==> config.mk <==
export PLATFORM = asap7
export DESIGN_NAME = pwm_datapath
export DESIGN_NICKNAME = d
export VERILOG_FILES = /design/src/rtl/pwm_pkg.sv /design/src/rtl/pwm_prescaler.sv /design/src/rtl/pwm_datapath.sv
export SDC_FILE = /design/constraint.sdc
export NUM_CORES = 1
export LEC_CHECK = 0
export ABC_CLOCK_PERIOD_IN_PS = 672
export BUFFER_PORTS_ARGS = -buffer_cell BUFx2_ASAP7_75t_R
export CAP_MARGIN = 15
export CELL_PAD_IN_SITES_DETAIL_PLACEMENT = 0
export CELL_PAD_IN_SITES_GLOBAL_PLACEMENT = 1
export CORE_MARGIN = 1
export CORE_UTILIZATION = 45
export CORNER = BC
export DETAILED_ROUTE_END_ITERATION = 7
export PLACE_DENSITY_LB_ADDON = 0.3
export SLEW_MARGIN = 20
export SYNTH_ARGS = -nofsm -noshare
export SYNTH_HDL_FRONTEND = slang
export SYNTH_HIERARCHICAL = 1
export SYNTH_MINIMUM_KEEP_SIZE = 0
export SYNTH_SLANG_ARGS = --single-unit
==> constraint.sdc <==
# times in ps, capacitances in fF
create_clock -name clk -period 672 [get_ports clk]
set_clock_uncertainty 20 [all_clocks]
set_input_delay 67.2 -clock clk [delete_from_list [all_inputs] [get_ports clk]]
set_output_delay 67.2 -clock clk [all_outputs]
set_load 5 [all_outputs]
==> src/rtl/pwm_pkg.sv <==
// pwm_pkg: shared constants and the period/duty(/prescale) record used by the
// PWM datapath. Build option: PWM_PRESCALE_EN adds the prescale field.
package pwm_pkg;

   localparam int PWM_WIDTH = 16;
   localparam int PWM_PSC_W = 8;

   // One complete PWM setting; used for both the staging and active copies.
   typedef struct packed {
      logic [PWM_WIDTH-1:0] period;
      logic [PWM_WIDTH-1:0] duty;
`ifdef PWM_PRESCALE_EN
      logic [PWM_PSC_W-1:0] psc;
`endif
   } cfg_t;

endpackage

==> src/rtl/pwm_prescaler.sv <==
// pwm_prescaler: emits one tick every div+1 clocks; restart realigns the
// window so the first tick after a reload lands div+1 clocks later.
module pwm_prescaler
   import pwm_pkg::*;
#(
   parameter int PSC_W = PWM_PSC_W
)
(
   input  logic             clk,
   input  logic             reset,
   input  logic             restart,
   input  logic [PSC_W-1:0] div,
   output logic             tick
);

   localparam logic [PSC_W-1:0] ONE = PSC_W'(1);

   logic [PSC_W-1:0] phaseReg;

   // '>=' rather than '==' so a smaller divider committed mid-window cannot
   // leave the phase stranded above it.
   assign tick = (phaseReg >= div);

   // Phase counter: cleared on restart or after each tick.
   always_ff @(posedge clk or posedge reset) begin
      if (reset)
         phaseReg <= '0;
      else if (restart || tick)
         phaseReg <= '0;
      else
         phaseReg <= phaseReg + ONE;
   end

endmodule

==> src/rtl/pwm_datapath.sv <==
// pwm_datapath: staged period/duty configuration, active registers and the
// down-counter that drives the PWM control unit's compare flags.
// Build option: PWM_PRESCALE_EN adds a programmable tick prescaler
// (cfg_psc / psc_active ports and the pwm_prescaler instance).
module pwm_datapath
   import pwm_pkg::*;
#(
   parameter int WIDTH = PWM_WIDTH,
   parameter int PSC_W = PWM_PSC_W
)
(
   input  logic             clk,
   input  logic             reset,
   input  logic             cfg_valid,
   input  logic [WIDTH-1:0] cfg_period,
   input  logic [WIDTH-1:0] cfg_duty,
`ifdef PWM_PRESCALE_EN
   input  logic [PSC_W-1:0] cfg_psc,
   output logic [PSC_W-1:0] psc_active,
`endif
   output logic             cfg_ready,
   input  logic             loadReg,
   input  logic             loadCNT,
   output logic             isEq1,
   output logic             isEq0,
   output logic [WIDTH-1:0] count
);

   // cfg_t is sized by the package, so the module widths must agree with it.
   if (WIDTH != PWM_WIDTH || PSC_W != PWM_PSC_W) begin : gWidthGuard
      $error("pwm_datapath: WIDTH/PSC_W must match pwm_pkg constants");
   end

   localparam logic [WIDTH-1:0] ONE = WIDTH'(1);

   cfg_t             stageReg;
   cfg_t             activeReg;
   cfg_t             commitVal;
   logic             pendingReg;
   logic [WIDTH-1:0] countReg;
   logic             accept;
   logic             commit;
   logic             tick;

   assign cfg_ready = !pendingReg;
   assign accept    = cfg_valid && !pendingReg;
   assign commit    = (loadReg || loadCNT) && pendingReg;

   // Value written to the active copy: staging with duty clamped to period.
   always_comb begin
      commitVal = stageReg;
      if (stageReg.duty > stageReg.period)
         commitVal.duty = stageReg.period;
   end

   // Staging slot: captures the host pair on a handshake.
   always_ff @(posedge clk or posedge reset) begin
      if (reset) begin
         stageReg <= '0;
      end else if (accept) begin
         stageReg.period <= cfg_period;
         stageReg.duty   <= cfg_duty;
`ifdef PWM_PRESCALE_EN
         stageReg.psc    <= cfg_psc;
`endif
      end
   end

   // Pending flag: a fresh accept wins over a commit of the older pair.
   always_ff @(posedge clk or posedge reset) begin
      if (reset)
         pendingReg <= 1'b0;
      else
         pendingReg <= accept || (pendingReg && !commit);
   end

   // Active copy: updated only at a commit strobe while a pair is pending.
   always_ff @(posedge clk or posedge reset) begin
      if (reset)
         activeReg <= '0;
      else if (commit)
         activeReg <= commitVal;
   end

   // Down-counter: reload beats tick; saturates at zero.
   always_ff @(posedge clk or posedge reset) begin
      if (reset)
         countReg <= '0;
      else if (loadCNT)
         countReg <= commit ? stageReg.period : activeReg.period;
      else if (tick && (countReg != '0))
         countReg <= countReg - ONE;
   end

   assign count = countReg;
   assign isEq1 = (countReg == activeReg.duty);
   assign isEq0 = (countReg == '0);

`ifdef PWM_PRESCALE_EN
   pwm_prescaler #(
      .PSC_W   (PSC_W)
   ) uPrescaler (
      .clk     (clk),
      .reset   (reset),
      .restart (loadCNT),
      .div     (activeReg.psc),
      .tick    (tick)
   );

   assign psc_active = activeReg.psc;
`else
   assign tick = 1'b1;
`endif

endmodule
==> asap7_excerpts/config.mk <==
# From asap7/config.mk (excerpt)
# A value set with ?= is a default, which the design's own settings replace.
export DONT_USE_CELLS          = *x1p*_ASAP7* *xp*_ASAP7*
export DONT_USE_CELLS          += SDF* ICG*
export MIN_ROUTING_LAYER       ?= M2
export MIN_CLK_ROUTING_LAYER   ?= M4
export MAX_ROUTING_LAYER       ?= M7
==> asap7_excerpts/tech.lef <==
# From asap7/lef/asap7_tech_1x_201209.lef (excerpt)
LAYER M2
  TYPE ROUTING ;
  DIRECTION HORIZONTAL ;
  WIDTH 0.018 ;
  PITCH 0.045 0.036 ;
END M2
LAYER M3
  TYPE ROUTING ;
  DIRECTION VERTICAL ;
  PITCH 0.036 ;
  WIDTH 0.018 ;
END M3
LAYER M4
  TYPE ROUTING ;
  DIRECTION HORIZONTAL ;
  PITCH 0.048 ;
  WIDTH 0.024 ;
END M4
LAYER M5
  TYPE ROUTING ;
  DIRECTION VERTICAL ;
  PITCH 0.048 ;
  WIDTH 0.024 ;
END M5
LAYER M6
  TYPE ROUTING ;
  DIRECTION HORIZONTAL ;
  PITCH 0.064 ;
  WIDTH 0.032 ;
END M6
LAYER M7
  TYPE ROUTING ;
  DIRECTION VERTICAL ;
  PITCH 0.064 ;
  WIDTH 0.032 ;
  TYPE ROUTING ;
  DIRECTION VERTICAL ;
END M7
# From asap7/lef/asap7sc7p5t_28_R_1x_220121a.lef (excerpt)
SITE asap7sc7p5t
  CLASS CORE ;
  SIZE 0.054 BY 0.270 ;
END asap7sc7p5t
==> asap7_excerpts/setRC.tcl <==
# From asap7/setRC.tcl (excerpt)
# Resistance in kohm and capacitance in fF, per um of wire. Final timing uses extracted values instead.
set_layer_rc -layer M2 -resistance 4.62311E-02 -capacitance 1.84542E-01
set_layer_rc -layer M3 -resistance 3.63251E-02 -capacitance 1.53955E-01
set_layer_rc -layer M4 -resistance 2.03083E-02 -capacitance 1.89434E-01
set_layer_rc -layer M5 -resistance 1.93005E-02 -capacitance 1.71593E-01
set_layer_rc -layer M6 -resistance 1.18619E-02 -capacitance 1.76146E-01
set_layer_rc -layer M7 -resistance 1.25311E-02 -capacitance 1.47030E-01
set_wire_rc -signal -resistance 3.23151E-02 -capacitance 1.73323E-01
set_wire_rc -clock -resistance 5.13971E-02 -capacitance 1.44549E-01
==> asap7_excerpts/cells.lib <==
/* Parts of the Liberty data used for synthesis and timing (excerpt, values as in the source).
   Cells: for some kinds of gate, the type with the most instances after synthesis of run 1. It also
   covers part of the worst setup path after layout of run 1. Delay tables are given for some arcs
   of that path, cut to the rows and columns near its slews and loads. The other tables are samples,
   cut to their first index points. All files have the units and conditions of the first. Everything
   else is left out. */
/* asap7/lib/NLDM/asap7sc7p5t_INVBUF_RVT_FF_nldm_220122.lib.gz */
library (asap7sc7p5t_INVBUF_RVT_FF_nldm_211120) {
  delay_model : table_lookup;
  capacitive_load_unit (1,ff);
  leakage_power_unit : "1pW";
  time_unit : "1ps";
  voltage_unit : "1V";
  input_threshold_pct_fall : 50;
  input_threshold_pct_rise : 50;
  nom_temperature : 0;
  nom_voltage : 0.77;
  output_threshold_pct_fall : 50;
  output_threshold_pct_rise : 50;
  slew_lower_threshold_pct_fall : 10;
  slew_lower_threshold_pct_rise : 10;
  slew_upper_threshold_pct_fall : 90;
  slew_upper_threshold_pct_rise : 90;
  operating_conditions (PVT_0P77V_0C) {
    process : 1;
    temperature : 0;
    voltage : 0.77;
  }
  lu_table_template (delay_template_7x7_x1) {
    variable_1 : input_net_transition;
    variable_2 : total_output_net_capacitance;
  }
  cell (INVx1_ASAP7_75t_R) {
    area : 0.04374;
    leakage_power () {
      value : 32.6162;
    }
    pin (Y) {
      direction : output;
      function : "!A";
      timing () {
        related_pin : "A";
        timing_sense : negative_unate;
        timing_type : combinational;
        cell_rise (delay_template_7x7_x1) {
          index_1 ("20, 40, 80, 160");
          index_2 ("0.72, 1.44, 2.88");
          values ( \
            "8.68634, 11.5546, 16.0743", \
            "11.5826, 15.3862, 21.4407", \
            "15.5679, 20.7902, 28.861", \
            "21.3729, 28.3053, 39.0587" \
          );
        }
      }
    }
    pin (A) {
      direction : input;
      capacitance : 0.683716;
    }
  }
}
/* asap7/lib/NLDM/asap7sc7p5t_OA_RVT_FF_nldm_211120.lib.gz */
library (asap7sc7p5t_OA_RVT_FF_nldm_211120) {
  cell (OA21x2_ASAP7_75t_R) {
    area : 0.10206;
    leakage_power () {
      value : 118.393;
    }
    pin (Y) {
      direction : output;
      function : "(A1 * B) + (A2 * B)";
    }
    pin (A1) {
      direction : input;
      capacitance : 0.618357;
    }
    pin (A2) {
      direction : input;
      capacitance : 0.64849;
    }
    pin (B) {
      direction : input;
      capacitance : 0.636321;
    }
  }
}
/* asap7/lib/NLDM/asap7sc7p5t_SIMPLE_RVT_FF_nldm_211120.lib.gz */
library (asap7sc7p5t_SIMPLE_RVT_FF_nldm_250407) {
  lu_table_template (delay_template_7x7) {
    variable_1 : input_net_transition;
    variable_2 : total_output_net_capacitance;
  }
  cell (AND5x2_ASAP7_75t_R) {
    area : 0.2916;
    pin (Y) {
      direction : output;
      function : "(A * B * C * D * E)";
      timing () {
        related_pin : "D";
        timing_sense : positive_unate;
        timing_type : combinational;
        cell_rise (delay_template_7x7) {
          index_1 ("40, 80");
          index_2 ("5.76, 11.52");
          values ( \
            "40.7251, 49.857", \
            "43.8366, 53.1216" \
          );
        }
      }
    }
    pin (A) {
      direction : input;
      capacitance : 1.08663;
    }
    pin (B) {
      direction : input;
      capacitance : 1.0386;
    }
    pin (C) {
      direction : input;
      capacitance : 1.07039;
    }
    pin (D) {
      direction : input;
      capacitance : 1.03709;
    }
    pin (E) {
      direction : input;
      capacitance : 1.02537;
    }
  }
  cell (NAND2x1_ASAP7_75t_R) {
    area : 0.08748;
    cell_leakage_power : 73.0228;
    leakage_power () {
      value : 73.0228;
    }
    pin (Y) {
      direction : output;
      function : "(!A) + (!B)";
      timing () {
        related_pin : "A";
        timing_sense : negative_unate;
        timing_type : combinational;
        cell_fall (delay_template_7x7) {
          index_1 ("20, 40");
          index_2 ("5.76, 11.52");
          values ( \
            "19.0134, 30.6546", \
            "22.4075, 34.6387" \
          );
        }
      }
    }
    pin (A) {
      direction : input;
      capacitance : 1.07898;
    }
    pin (B) {
      direction : input;
      capacitance : 1.08055;
    }
  }
}
/* asap7/lib/NLDM/asap7sc7p5t_SEQ_RVT_FF_nldm_220123.lib */
library (asap7sc7p5t_SEQ_RVT_FF_nldm_220123) {
  lu_table_template (delay_template_7x7) {
    variable_1 : input_net_transition;
    variable_2 : total_output_net_capacitance;
  }
  power_lut_template (passive_power_template_7x1) {
    variable_1 : input_transition_time;
  }
  cell (DFFASRHQNx1_ASAP7_75t_R) {
    area : 0.37908;
    leakage_power () {
      value : 190.671;
    }
    pin (QN) {
      direction : output;
      function : "IQN";
      timing () {
        related_pin : "CLK";
        timing_sense : non_unate;
        timing_type : rising_edge;
        cell_rise (delay_template_7x7) {
          index_1 ("10, 20");
          index_2 ("5.76, 11.52");
          values ( \
            "57.5094, 74.0094", \
            "60.2201, 76.7139" \
          );
        }
      }
    }
    pin (CLK) {
      direction : input;
      capacitance : 0.503152;
      internal_power () {
        when : "(!D * !RESETN * !SETN * !QN)";
        rise_power (passive_power_template_7x1) {
          index_1 ("5, 10, 20");
          values ( \
            "0.3345, 0.32966, 0.324972" \
          );
        }
      }
    }
    pin (D) {
      direction : input;
      capacitance : 0.623429;
    }
    pin (RESETN) {
      direction : input;
      capacitance : 0.802909;
    }
    pin (SETN) {
      direction : input;
      capacitance : 1.16446;
    }
    ff (IQN,IQNN) {
      clear : "!SETN";
      clocked_on : "CLK";
      next_state : "!D";
      preset : "!RESETN";
    }
  }
}
### After elaboration in Yosys (flattened, before gate mapping)

Cells that the tools add are included.

| word-level totals | value |
|---|---|
| bits in registers | 81 |
| bits in latches | 0 |
| bits in writable memories | 0 |
| ROM bits | 0 |
| input bits | 37 |
| output and inout port bits | 19 |
| logic and storage cells | 23 |
| memories kept | 0 |

| cells by class | value |
|---|---|
| add/subtract/negate cells | 1 |
| multiply operators | 0 |
| divide/modulo/power cells | 0 |
| $lt $le $gt $ge | 1 |
| eq/ne operators | 1 |
| shift-type cells | 0 |
| multiplexer cells | 4 |
| bitwise logic cells | 0 |
| reduce and logical (&&, ||, !) cells | 10 |

Operator list:

| kind | count |
|---|---|
| 2-to-1 mux 16 bit | 4 |
| == test 16 bit | 1 |
| > comparator 16 bit | 1 |
| zero test 16 bit | 1 |
| nonzero test 16 bit | 1 |
| subtractor 16 x 1 -> 16 bit, second input constant | 1 |
| logical AND 1 bit | 3 |
| zero test 1 bit | 2 |
| logical OR 1 bit | 2 |
| nonzero test 2 bit | 1 |

### Logic depth before layout (Yosys ltp)

Gate-level depths: netlist of run 1.

| depth | value |
|---|---|
| depth after elaboration | 5 |
| depth in mapped cells | 8 |
| gate-level depth less buffers | 6 |

### Least setup slack after synthesis of run 1

No wires, ideal clock.

| timing | value |
|---|---|
| path type | register -> output |
| start | reg countReg[3], in the netlist count[3] |
| end | out isEq0 |
| arrival | 173.1 ps |
| data required time | 584.8 ps |
| path slack | 411.7 ps |
| stages on the path, launching flop included | 6 |
| path buffers | 1 |
| cells stage by stage | DFFASRHQNx1 -> AND5x2 -> AND4x1 -> NAND2x1 -> BUFx2 -> INVx1 |

| between the ends | value |
|---|---|
| cells in the longest elaborated chain, start to end | 1 |

Ends and longest elaborated chain:

| what | line | text |
|---|---|---|
| from (decl) | pwm_datapath.sv:40 | `logic [WIDTH-1:0] countReg;` |
| from (signal assigned) | pwm_datapath.sv:90 | `countReg <= commit ? stageReg.period : activeReg.period;` |
| from (signal assigned) | pwm_datapath.sv:92 | `countReg <= countReg - ONE;` |
| zero test 16 bit | pwm_datapath.sv:97 | `assign isEq0 = (countReg == '0);` |
| to (decl) | pwm_datapath.sv:25 | `output logic isEq0,` |

No other way between the ends.

### Final worst setup path of run 1

Ends and elaborated chain as after synthesis.

### Use of the excerpt's cells after synthesis of run 1

Cells by type:

| library cell | count | area of all instances (sq um) |
|---|---|---|
| DFFASRHQNx1 | 81 | 30.705 |
| OA21x2 | 39 | 3.980 |
| NAND2x1 | 38 | 3.324 |
| INVx1 | 37 | 1.618 |
| AND5x2 | 1 | 0.292 |
| other types (29) | 228 | 26.623 |
| all cells | 424 | 66.543 |

### Worst setup path after layout of run 1, arc by arc

Loads are pin plus wire capacitance. Wire resistance can move a delay away from a plain table lookup.

| launch | value |
|---|---|
| path type | register -> output |
| launch clock arrival | 47.4 ps |

Arc by arc:

| library cell | arc | edges | input wire delay (ps) | input transition (ps) | fanout | load (fF) | arc delay (ps) | arrival at the output (ps) |
|---|---|---|---|---|---|---|---|---|
| DFFASRHQNx1 | CLK to QN | rise to rise | 0.0 | 18.5 | 5 | 6.10 | 60.4 | 107.8 |
| AND5x2 | D to Y | rise to rise | 0.7 | 46.9 | 6 | 5.69 | 40.6 | 149.0 |
| AND4x1 | C to Y | rise to rise | 1.6 | 26.5 | 3 | 3.09 | 32.4 | 183.0 |
| NAND2x1 | A to Y | rise to fall | 0.2 | 25.4 | 11 | 8.32 | 23.8 | 207.0 |
| INVx1 | A to Y | fall to rise | 3.0 | 44.8 | 1 | 0.60 | 11.4 | 221.4 |
| BUFx2 | A to Y | rise to rise | 0.0 | 13.3 | 1 | 5.22 | 20.6 | 242.1 |

| end of the path | value |
|---|---|
| arrival | 242.6 ps |
| data required time | 584.8 ps |
| path slack | 342.2 ps |

==> impl_results.rst, run 1 <==
.. list-table::
   :header-rows: 1

   * - Metric
     - Value
   * - Setup Fix Bufs, Post-CTS
     - 0
   * - Power spent charging and discharging nets
     - 0.339 mW
   * - Critical path type
     - register to output pin
   * - First-pass iteration count of the detailed router
     - 3
   * - Maximum fanout along the worst path
     - 11
   * - Hold violation count in the final report
     - 0
   * - Count of clock tree sinks
     - 81
   * - Clock-pin slew of the registers on the worst-case setup and hold paths
     - 19 ps
   * - Top library cells by usage in the layout, fill and taps aside
     - 81 x DFFASRHQNx1_ASAP7_75t_R, 81 x TIEHIx1_ASAP7_75t_R, 57 x BUFx2_ASAP7_75t_R
   * - RD Place Congestion
     - between 0.5 and 0.6
   * - Area enclosed by the die boundary
     - roughly 200 um2
   * - Maximum number of pins on one net before global-route repair
     - 64
   * - Initial DRC Count
     - between 100 and 150
   * - Number of global-route vias before repair
     - 3956
   * - Max Root-Sink Buffers
     - 2
   * - Cell Pwr Density
     - 11600 nW/um2
   * - Syn avg cell area
     - 0.157 um2
   * - Wire length of the first global-routing pass
     - roughly 2000 um
   * - Arrival time at the worst endpoint
     - 243 ps
   * - Total number of vias
     - between 4k and 5k
   * - Internal power component
     - 0.548 mW
   * - Count of yosys warnings during synthesis
     - 32
   * - Depth of the CTS H-tree
     - 3
   * - Detail-routed net length per standard cell
     - roughly 1.9 um
   * - Minimum clock period
     - 330 ps
   * - Leftover overflow at the end of global routing
     - 0
   * - Per-cell via count in the routed design
     - 6.79
   * - Leakage Power
     - 37.8 nW
   * - Port Buffer Count
     - 55
   * - Cells after Synth
     - 424
   * - Logic depth of the worst register-to-register path
     - 6
   * - Drt drc
     - 0
   * - Post-cts hold buffer count
     - 0
   * - Peak clock frequency supported by timing
     - 3.03 GHz
   * - Switch share
     - 38.2%
   * - Final setup margin
     - 342 ps
   * - Placeable Area
     - between 100 and 150 um2
   * - Global routing usage summed across all routing layers
     - under 10%
   * - Initial standard-cell utilization of the core
     - 46.3%
   * - Clock tree root driver cell
     - BUFx4_ASAP7_75t_R
   * - X dimension of the die
     - between 10 and 15 um
   * - Growth of design area from synthesis to finish
     - 15.0%
   * - Most common flop cell mapped by yosys
     - DFFASRHQNx1_ASAP7_75t_R
   * - Synthesized-area fraction occupied by adder cells
     - 0.394%
   * - Maximum resistive drop on vdd
     - slightly above 0.002 V
   * - Slew Limit Headroom
     - a little over a quarter
   * - Number of synthesized register bits
     - 81
   * - Synthesized-area fraction occupied by xor and xnor cells
     - 9.01%
   * - Period utilisation layout
     - 49.1%
   * - Compound-gate portion of the synthesized area
     - 23.2%
   * - Worst endpoint required time
     - 585 ps
   * - Final Slew Violations
     - 0
   * - Clock latency of the later-clocked register in the worst-skew pair
     - 48 ps
   * - FP Rows
     - 44
   * - Count of distinct cell types in the synthesized netlist
     - 34
   * - Total clock buffers created by CTS
     - 9
   * - Hold path depth
     - 2
   * - Combined area of all synthesized cells
     - 66.5 um2
   * - Result of the run
     - completed
   * - HPWL after detailed placement
     - just under 900 um
   * - Number of nets with antenna violations after detailed routing
     - 0
   * - Ports
     - 56
   * - Layout cell share with drive strength beyond 1
     - 38.6%
   * - Proportion of power drawn by combinational gates
     - 44.9%
   * - Unrepaired setup endpoints after global routing
     - no
   * - Floorplan die height
     - 14.2 um
   * - Async set-reset flop share out of synthesis
     - 100%
   * - Number of diodes
     - 0
   * - CTS tree
     - done
   * - Total length of routed wires
     - between 1000 and 1500 um
   * - Share of total power in the clock network
     - between 10% and 20%
   * - Crit end category
     - output pin
   * - Combinational family with the most area after synthesis
     - compound AO/OA/AOI/OAI gates
   * - Post-route setup TNS
     - 0 ps
   * - Number of maximum-capacitance constraint violations
     - 0
   * - Setup Viol. Count Final
     - 0
   * - PostCTS Resize Cnt
     - 0
   * - Class of the tightest hold or removal check
     - input pin to register
   * - Measured slew at the worst slew-check pin
     - 235 ps
   * - Nets@finish
     - 584
   * - Post-synthesis simple-gate area fraction
     - 15.9%
   * - Startpoint Class
     - register
   * - Post-placement setup slack
     - 380 ps
   * - Part of the power in registers
     - 42.6%
   * - Sequential-to-total area share from yosys stat
     - between 40% and 50%
stage by stage:
stage               area [um2]  hold WS (ps)  std cells  utilization [%]  total power [mW]
CTS                       76.5          9.98        640             53.2             0.890
global placement          74.9          17.3        624             52.2             0.775
finish                    76.5          11.0        640             53.2             0.888
floorplan                 70.0          15.9        504                -             0.735
global route              76.5          8.10        640             53.2             0.917
detailed placement        74.9          17.4        624             52.2             0.781
cell usage after synthesis, types with 2 or more instances:
library cell             number  area share [%]
AND2x2_ASAP7_75t_R           36             4.7
AND3x1_ASAP7_75t_R           15             2.0
AND4x1_ASAP7_75t_R            8             1.2
AND5x1_ASAP7_75t_R            4            0.70
AO21x1_ASAP7_75t_R           15             2.0
AO22x1_ASAP7_75t_R            7             1.4
AOI21x1_ASAP7_75t_R          19             3.3
AOI221x1_ASAP7_75t_R         16             4.9
BUFx2_ASAP7_75t_R            22             2.4
DFFASRHQNx1_ASAP7_75t_R      81              46
INVx1_ASAP7_75t_R            37             2.4
MAJx2_ASAP7_75t_R             2            0.39
NAND2x1_ASAP7_75t_R          38             5.0
NOR2x1_ASAP7_75t_R            4            0.53
OA211x2_ASAP7_75t_R          21             3.7
OA21x2_ASAP7_75t_R           39             6.0
OAI21x1_ASAP7_75t_R           4            0.70
OR2x2_ASAP7_75t_R             2            0.26
OR3x1_ASAP7_75t_R             5            0.66
XNOR2x1_ASAP7_75t_R           4             1.1
XNOR2x2_ASAP7_75t_R          28             6.7
XOR2x2_ASAP7_75t_R            5             1.2
flip-flops by register name, summed over array words and instances (netlist names):
register / count
commitVal: 16
stageReg: 16
count: 16
pendingReg: 1
activeReg: 32
kinds of logic after synthesis:
group	count (synthesis)
flip-flops	81
XOR/XNOR	37
AND/OR/NAND/NOR	115
adder cells (fa/ha/maj)	2
other	1
AO/OA/AOI/OAI	126
buffers and inverters	62
final cells by class:
| class | count | area [um2] |
|---|---|---|
| inverters | 38 | 1.69 |
| tie cells | 81 | 3.54 |
| flip-flops and latches | 81 | 30.7 |
| multi-input cells | 280 | 32.3 |
| clock buffers | 12 | 1.24 |
| well taps | 88 | 2.57 |
| clock inverters | 4 | 0.335 |
| fillers | 784 | 67.2 |
| repair buffers | 56 | 4.10 |
per-layer routing:
| layer | GRT usage [%] | up-vias | wire length [um] |
|---|---|---|---|
| M3 | 13.6 | 224 | 547 |
| M4 | 1.97 | 32 | 83 |
| M5 | 2.92 | 0 | 38 |
| M1 | - | 1618 | - |
| M7 | 0 | - | 0 |
| M2 | 19.4 | 2473 | 522 |
| M6 | 0 | 0 | 0 |
worst max-delay path, cell delays in order (launching register included):
cell and delay, ps:
DFFASRHQNx1_ASAP7_75t_R 60, AND5x2_ASAP7_75t_R 41, AND4x1_ASAP7_75t_R 32, NAND2x1_ASAP7_75t_R 24, INVx1_ASAP7_75t_R 11, BUFx2_ASAP7_75t_R 21
worst paths after layout:
kind                               start             to  slack [ps]
setup / recovery                count[3]          isEq0         342
hold / removal             cfg_period[9]  commitVal[25]          11
setup reg to reg           commitVal[31]   activeReg[2]         377
hold reg to reg            activeReg[18]  activeReg[18]          17
max in group asynchronous          reset      count[11]         516
min in group asynchronous          reset      count[14]          13
power groups by stage:
stage	Combinational (mW)	Clock, mW	Sequential, mW
floorplan	0.370	0	0.366
global placement	0.393	0	0.383
detailed placement	0.398	0	0.383
CTS	0.399	0.112	0.378
global route	0.415	0.117	0.385
finish	0.398	0.111	0.378
(Power assumes the default switching activity.)
==> run 2: changes to the inputs <==
Settings changed: ABC_CLOCK_PERIOD_IN_PS 672 to 330.
Clock period 672 ps to 330 ps, I/O delays scaled along.
==> run 2 against run 1 <==
Against the previous run: non-clock buffer count up 98; sequential share of layout area is 3.5 points lower; final cell count grew 15%; power grew 110%; first-iteration DRC count is 12% lower; design area up 9.5%; via count rose by 7.2%.
==> impl_results.rst, run 2 (synthesis gave the netlist of run 1 again) <==
.. list-table::
   :header-rows: 1

   * - Metric
     - Value
   * - Result of the run
     - completed
   * - Cell Pwr Density
     - 22200 nW/um2 (+91%)
   * - Instance count after placement with tap cells included
     - 627 (+0.48%)
   * - RD Place Congestion
     - 0.527 (-0.34%)
   * - Total clock buffers created by CTS
     - 9 (unchanged)
   * - Post-placement setup slack
     - 65.6 ps (-314 ps)
   * - Max Root-Sink Buffers
     - 2 (unchanged)
   * - Class of the tightest hold or removal check
     - input pin to register
   * - Ports
     - 56 (unchanged)
   * - Largest register FFs
     - 32 (unchanged)
   * - HPWL after detailed placement
     - 889 um (+0.99%)
   * - Number of global-route vias before repair
     - 4275 (+8.1%)
   * - Fillers
     - 718 (-8.4%)
   * - Wire length of the first global-routing pass
     - 2050 um (+4.6%)
   * - Clock tree root driver cell
     - BUFx4_ASAP7_75t_R
   * - Drt drc
     - 0 (unchanged)
   * - Hold violation count in the final report
     - 0 (unchanged)
   * - FP Rows
     - 44 (unchanged)
   * - Clock-pin slew of the registers on the worst-case setup and hold paths
     - 17 ps (-2 ps)
   * - Global routing usage summed across all routing layers
     - 8.09% (+0.43 points)
   * - Cell Count, Final, Fillers Out
     - 734 (+15%)
   * - Crit end category
     - output pin
   * - Slew Limit Headroom
     - 65.1% (+38 points)
   * - Startpoint Class
     - register
   * - Initial DRC Count
     - 93 (-12%)
   * - Critical path type
     - register to output pin
   * - Depth of the CTS H-tree
     - 3 (unchanged)
   * - Port Buffer Count
     - 55 (unchanged)
   * - Hold_ws
     - 3.24 ps (-7.77 ps)
   * - Worst setup startpoint
     - count[3]
   * - Leakage Power
     - 42.5 nW (+13%)
   * - Area enclosed by the die boundary
     - 201 um2 (unchanged)
   * - Worst endpoint required time
     - 277 ps (-308 ps)
   * - Fraction of the core area covered by cells at the end of the flow
     - 58.3% (+5.0 points)
   * - Reg-to-reg slack, setup
     - 61 ps (-315 ps)
   * - Leftover overflow at the end of global routing
     - 0 (unchanged)
   * - Post-layout instance area
     - 83.8 um2 (+9.5%)
   * - Nets@finish
     - 682 (+17%)
   * - Floorplan die height
     - 14.2 um (unchanged)
   * - Number of diodes
     - 0 (unchanged)
   * - Count of clock tree sinks
     - 81 (unchanged)
   * - Clock latency of the later-clocked register in the worst-skew pair
     - 48 ps (about the same)
   * - Growth of design area from synthesis to finish
     - 25.9%
   * - Maximum number of pins on one net before global-route repair
     - 52 (-19%)
   * - Layout cell share with drive strength beyond 1
     - 47.5% (+8.9 points)
   * - Per-cell via count in the routed design
     - 6.35 (-6.5%)
   * - Unrepaired setup endpoints after global routing
     - no
   * - Top library cells by usage in the layout, fill and taps aside
     - 151 x BUFx2_ASAP7_75t_R, 81 x DFFASRHQNx1_ASAP7_75t_R, 81 x TIEHIx1_ASAP7_75t_R
   * - Final setup margin
     - 37.9 ps (-304 ps)
   * - Setup Viol. Count Final
     - 0 (unchanged)
   * - Maximum fanout along the worst path
     - 11 (unchanged)
   * - CTS tree
     - done
   * - First-pass iteration count of the detailed router
     - 4 (+1)
   * - Peak clock frequency supported by timing
     - 3.42 GHz
   * - Final Slew Violations
     - 0 (unchanged)
   * - X dimension of the die
     - 14.2 um (unchanged)
   * - Startpoint of the lowest-slack register-to-register path
     - commitVal[31]
   * - Detail-routed net length per standard cell
     - 1.72 um (-7.4%)
   * - Cell Area, Placed
     - 75.4 um2 (+0.58%)
   * - Number of nets with antenna violations after detailed routing
     - 0 (unchanged)
   * - Most common cell after layout, fill and taps aside
     - BUFx2_ASAP7_75t_R
   * - Setup Fix Bufs, Post-CTS
     - 0 (unchanged)
   * - Biggest register
     - activeReg
   * - Minimum clock period
     - roughly 290 ps
   * - Maximum resistive drop on vdd
     - 0.00423 V (+110%)
   * - Measured slew at the worst slew-check pin
     - 112 ps (-123 ps)
   * - Post-route setup TNS
     - 0 ps (unchanged)
   * - Total length of routed wires
     - 1270 um (+6.2%)
   * - Total number of vias
     - 4659 (+7.2%)
   * - Placeable Area
     - 144 um2 (unchanged)
   * - Initial standard-cell utilization of the core
     - 46.3% (unchanged)
   * - Number of maximum-capacitance constraint violations
     - 0 (unchanged)
   * - Period utilisation layout
     - between 80% and 90%
   * - Hold path startpoint
     - cfg_duty[5]
   * - Power, Total
     - 1.86 mW (+110%)
   * - Arrival time at the worst endpoint
     - 239 ps (-4 ps)
[run 2: cell types whose count changed in the layout (fill, tap and decap cells not counted), sizes merged]
cell  change
BUF      +98
INV       -4
[run 2: metal layers]
layer  up-vias  wire length [um]  GRT usage, %
M1        1809                 -             -
M2        2617               534          19.1
M3         197               597          15.2
M4          36                88          2.52
M5           0                45          3.09
M6           0                 0             0
M7           -                 0             0
[run 2: layout make-up]
type	count	area (um2)	share of cell area, %
Multi-Input combinational cell	280	32.3	38.6
Sequential cell	81	30.7	36.7
Timing Repair Buffer	154	11.5	13.7
Tie cell	81	3.54	4.23
Tap cell	88	2.57	3.06
Inverter	38	1.69	2.02
Clock buffer	12	1.46	1.74
[run 2: power breakdown]
part | internal [mW] | switching, mW
Combinational | 0.479 | 0.382
Clock | 0.110 | 0.117
Sequential | 0.583 | 0.188
Total | 1.17 | 0.686
[run 2: critical path: stages (launching register included)]
cell                     delay, ps
DFFASRHQNx1_ASAP7_75t_R         59
AND5x2_ASAP7_75t_R              40
AND4x1_ASAP7_75t_R              33
NAND2x1_ASAP7_75t_R             24
INVx1_ASAP7_75t_R               11
BUFx2_ASAP7_75t_R               21
[run 2: repair_timing]
action                    in CTS  in global routing
hold buffers                  85                 10
hold endpoints to repair      64                 10
resized for setup              0                  0
[run 2: path summary, 6_finish.rpt]
kind	endpoint	cells past startpoint
hold / removal	stageReg[5]	4
hold reg to reg	activeReg[17]	1
setup reg to reg	activeReg[2]	7
min in group asynchronous	count[11]	4
max in group asynchronous	activeReg[1]	5
setup / recovery	isEq0	5
==> run 3: changes to the inputs <==
Settings changed: ABC_CLOCK_PERIOD_IN_PS 330 to 240, CORE_UTILIZATION 45 to 44.
Clock period 330 ps to 240 ps, I/O delays scaled along.
==> run 3 against run 2 <==
Against the previous run: the flow now finishes with violations (setup timing); largest cell class unchanged; utilization increased by 2.3 points; critical endpoint is now isEq1; clock power increased by 42%; via count increased by 7.7%; largest power group unchanged.
==> impl_results.rst, run 3 (synthesis gave the netlist of run 1 again) <==
.. list-table::
   :header-rows: 1

   * - Metric
     - Value
   * - Placeable Area
     - 149 um2 (+3.6%)
   * - Count of clock tree sinks
     - 81 (unchanged)
   * - Detail-routed net length per standard cell
     - 1.67 um (-3.4%)
   * - Number of diodes
     - 0 (unchanged)
   * - Layout cell share with drive strength beyond 1
     - 53.1% (+5.6 points)
   * - Power spent charging and discharging nets
     - 1.01 mW (+47%)
   * - HPWL after detailed placement
     - 982 um (+11%)
   * - Leakage Power
     - 48.1 nW (+13%)
   * - Top library cells by usage in the layout, fill and taps aside
     - 162 x BUFx2_ASAP7_75t_R, 81 x DFFASRHQNx1_ASAP7_75t_R, 81 x TIEHIx1_ASAP7_75t_R
   * - Instance count after placement with tap cells included
     - 672 (+7.2%)
   * - Total clock buffers created by CTS
     - 9 (unchanged)
   * - Initial standard-cell utilization of the core
     - 44.7% (-1.6 points)
   * - Proportion of power drawn by combinational gates
     - 53.1% (+6.7 points)
   * - Arrival time at the worst endpoint
     - 214 ps (-25 ps)
   * - Fraction of M2 tracks used by global routing
     - 19.9% (+0.80 points)
   * - Most crowded layer after global routing
     - M2
   * - Maximum fanout along the worst path
     - 2 (-9)
   * - Slew Limit Headroom
     - 74.7% (+9.7 points)
   * - Delay of the slowest cell on the worst path
     - 46 ps (-13 ps)
   * - Leftover overflow at the end of global routing
     - 0 (unchanged)
   * - Global routing usage summed across all routing layers
     - 8.38% (+0.30 points)
   * - Peak clock frequency supported by timing
     - 3.87 GHz
   * - Ports
     - 56 (unchanged)
   * - Cell with the largest stage delay on the worst path
     - DFFASRHQNx1_ASAP7_75t_R
   * - Number of global-route vias before repair
     - 4685 (+9.6%)
   * - Nets@finish
     - 751 (+10%)
   * - Port Buffer Count
     - 55 (unchanged)
   * - Depth of the CTS H-tree
     - 3 (unchanged)
   * - Clock-pin slew of the registers on the worst-case setup and hold paths
     - 20 ps (+3 ps)
   * - FP Rows
     - 45 (+2.3%)
   * - Cell Pwr Density
     - 30700 nW/um2 (+38%)
   * - Crit end category
     - output pin
   * - Switch share
     - 36.5% (-0.43 points)
   * - Critical path type
     - register to output pin
   * - Part of the power in registers
     - 35.3% (-6.2 points)
   * - Cell Chain, Critical Path
     - BUFx3 -> XNOR2x2 -> AND4x1 -> AND5x1 -> AND3x1 -> BUFx3
   * - Fraction of the core area covered by cells at the end of the flow
     - 60.6% (+2.3 points)
   * - Class of the tightest hold or removal check
     - input pin to register
   * - Drt drc
     - 0 (unchanged)
   * - Total number of vias
     - 5018 (+7.7%)
   * - Minimum clock period
     - approximately 260 ps
   * - Setup Viol. Count Final
     - 2 (+2)
   * - Kind of cell with the highest combined delay on the critical path
     - simple AND/OR/NAND/NOR gates
   * - Clock latency of the later-clocked register in the worst-skew pair
     - 49 ps (about the same)
   * - Violations in the final reports
     - setup timing
   * - Biggest register
     - activeReg
   * - Max Root-Sink Buffers
     - 2 (unchanged)
   * - Internal power component
     - 1.76 mW (+50%)
   * - Worst endpoint required time
     - 196 ps (-81 ps)
   * - CP dominant cell by count
     - BUFx3_ASAP7_75t_R
   * - Maximum resistive drop on vdd
     - 0.00678 V (+60%)
   * - X dimension of the die
     - 14.3 um (+0.97%)
   * - Final setup margin
     - -18.2 ps (-56.1 ps)
   * - Initial DRC Count
     - 105 (+13%)
   * - M4 Resource Use GR
     - 2.77% (+0.25 points)
   * - CTS tree
     - done
   * - First-pass iteration count of the detailed router
     - 5 (+1)
   * - Startpoint Class
     - register
   * - Hold violation count in the final report
     - 0 (unchanged)
   * - Largest register FFs
     - 32 (unchanged)
   * - Total length of routed wires
     - 1350 um (+6.5%)
   * - Measured slew at the worst slew-check pin
     - 80.8 ps (-30.9 ps)
   * - Share of total power in the clock network
     - 11.6% (-0.6 points)
   * - Result of the run
     - finished with violations
   * - Post-route setup TNS
     - -20.7 ps (-20.7 ps)
   * - Per-cell via count in the routed design
     - 6.20 (-2.3%)
   * - Number of maximum-capacitance constraint violations
     - 0 (unchanged)
   * - Most common cell after layout, fill and taps aside
     - BUFx2_ASAP7_75t_R
   * - Maximum number of pins on one net before global-route repair
     - 45 (-13%)
   * - Final Slew Violations
     - 0 (unchanged)
   * - Clock tree root driver cell
     - BUFx4_ASAP7_75t_R
   * - Unrepaired setup endpoints after global routing
     - yes
   * - Number of nets with antenna violations after detailed routing
     - 0 (unchanged)
   * - Floorplan die height
     - 14.3 um (+0.97%)
   * - Worst Path Buf+Inv
     - 2 (unchanged)
   * - Area enclosed by the die boundary
     - 204 um2 (+1.9%)
   * - Cell Count, Final, Fillers Out
     - 809 (+10%)
   * - Period utilisation layout
     - 108%
   * - Hold_ws
     - 2.71 ps (-0.528 ps)
   * - Power, Total
     - 2.77 mW (+49%)
   * - RD Place Congestion
     - 0.539 (+2.3%)
   * - M3 track demand over resource in global routing
     - 16.3% (+1.1 points)
   * - Growth of design area from synthesis to finish
     - 35.7%
   * - Wire length of the first global-routing pass
     - 2250 um (+9.7%)
==> run 3: cell count changes in the layout (fill, tap and decap cells not counted), sizes merged <==
cell   previous run  this run
NAND2            38        39
BUF             166       234
INV              38        42
==> run 3: path summary, 6_finish.rpt <==
check,start,end,slack (ps),cells past startpoint
setup / recovery,count[3],isEq1,-18,6
hold / removal,cfg_duty[0],stageReg[0],3,5
setup reg to reg,stageReg[3],activeReg[1],7,7
hold reg to reg,activeReg[29],activeReg[29],18,1
max in group asynchronous,reset,stageReg[4],162,6
min in group asynchronous,reset,count[12],8,6
==> run 3: layout make-up <==
cell class              count  area, um2
repair buffers            222       17.5
clock inverters             4      0.321
clock buffers              12       1.34
inverters                  38       1.71
fillers                   777       58.7
tie cells                  81       3.54
flip-flops and latches     81       30.7
multi-input cells         281       32.5
well taps                  90       2.62
==> run 3: tightest hold or removal path: cells and delay by family <==
kind / cells / cell delay [ps]
buffers and inverters: 4 / 46
AOI/OAI and AO/OA: 1 / 15
==> run 3: what timing repair did <==
item,CTS,global route
hold buffers,105,3
endpoints found under the hold margin,126,3
setup endpoints to repair,2,10
gates resized for setup,3,4
pin swaps,2,4
cloned,0,1
setup buffers,6,6
==> run 3: layer usage <==
layer / up-vias / routed length (um)
M7: - / 0
M6: 0 / 0
M5: 0 / 30
M4: 36 / 111
M3: 243 / 661
M2: 2785 / 543
M1: 1954 / -
==> run 3: through the flow <==
step                area [um2]  setup slack, ps
global placement          79.4             12.7
global route              90.3            -27.3
CTS                       89.3            -20.1
finish                    90.3            -18.2
floorplan                 70.0             1.20
detailed placement        79.4             9.33
==> run 3: power groups by stage <==
stage / registers, mW / logic (mW) / clock network [mW]
3_3_place_gp: 0.993 / 1.33 / 0
5_1_grt: 0.991 / 1.54 / 0.341
3_5_place_dp: 0.999 / 1.34 / 0
4_1_cts: 0.977 / 1.47 / 0.325
6_report: 0.977 / 1.47 / 0.322
2_1_floorplan: 1.02 / 1.03 / 0
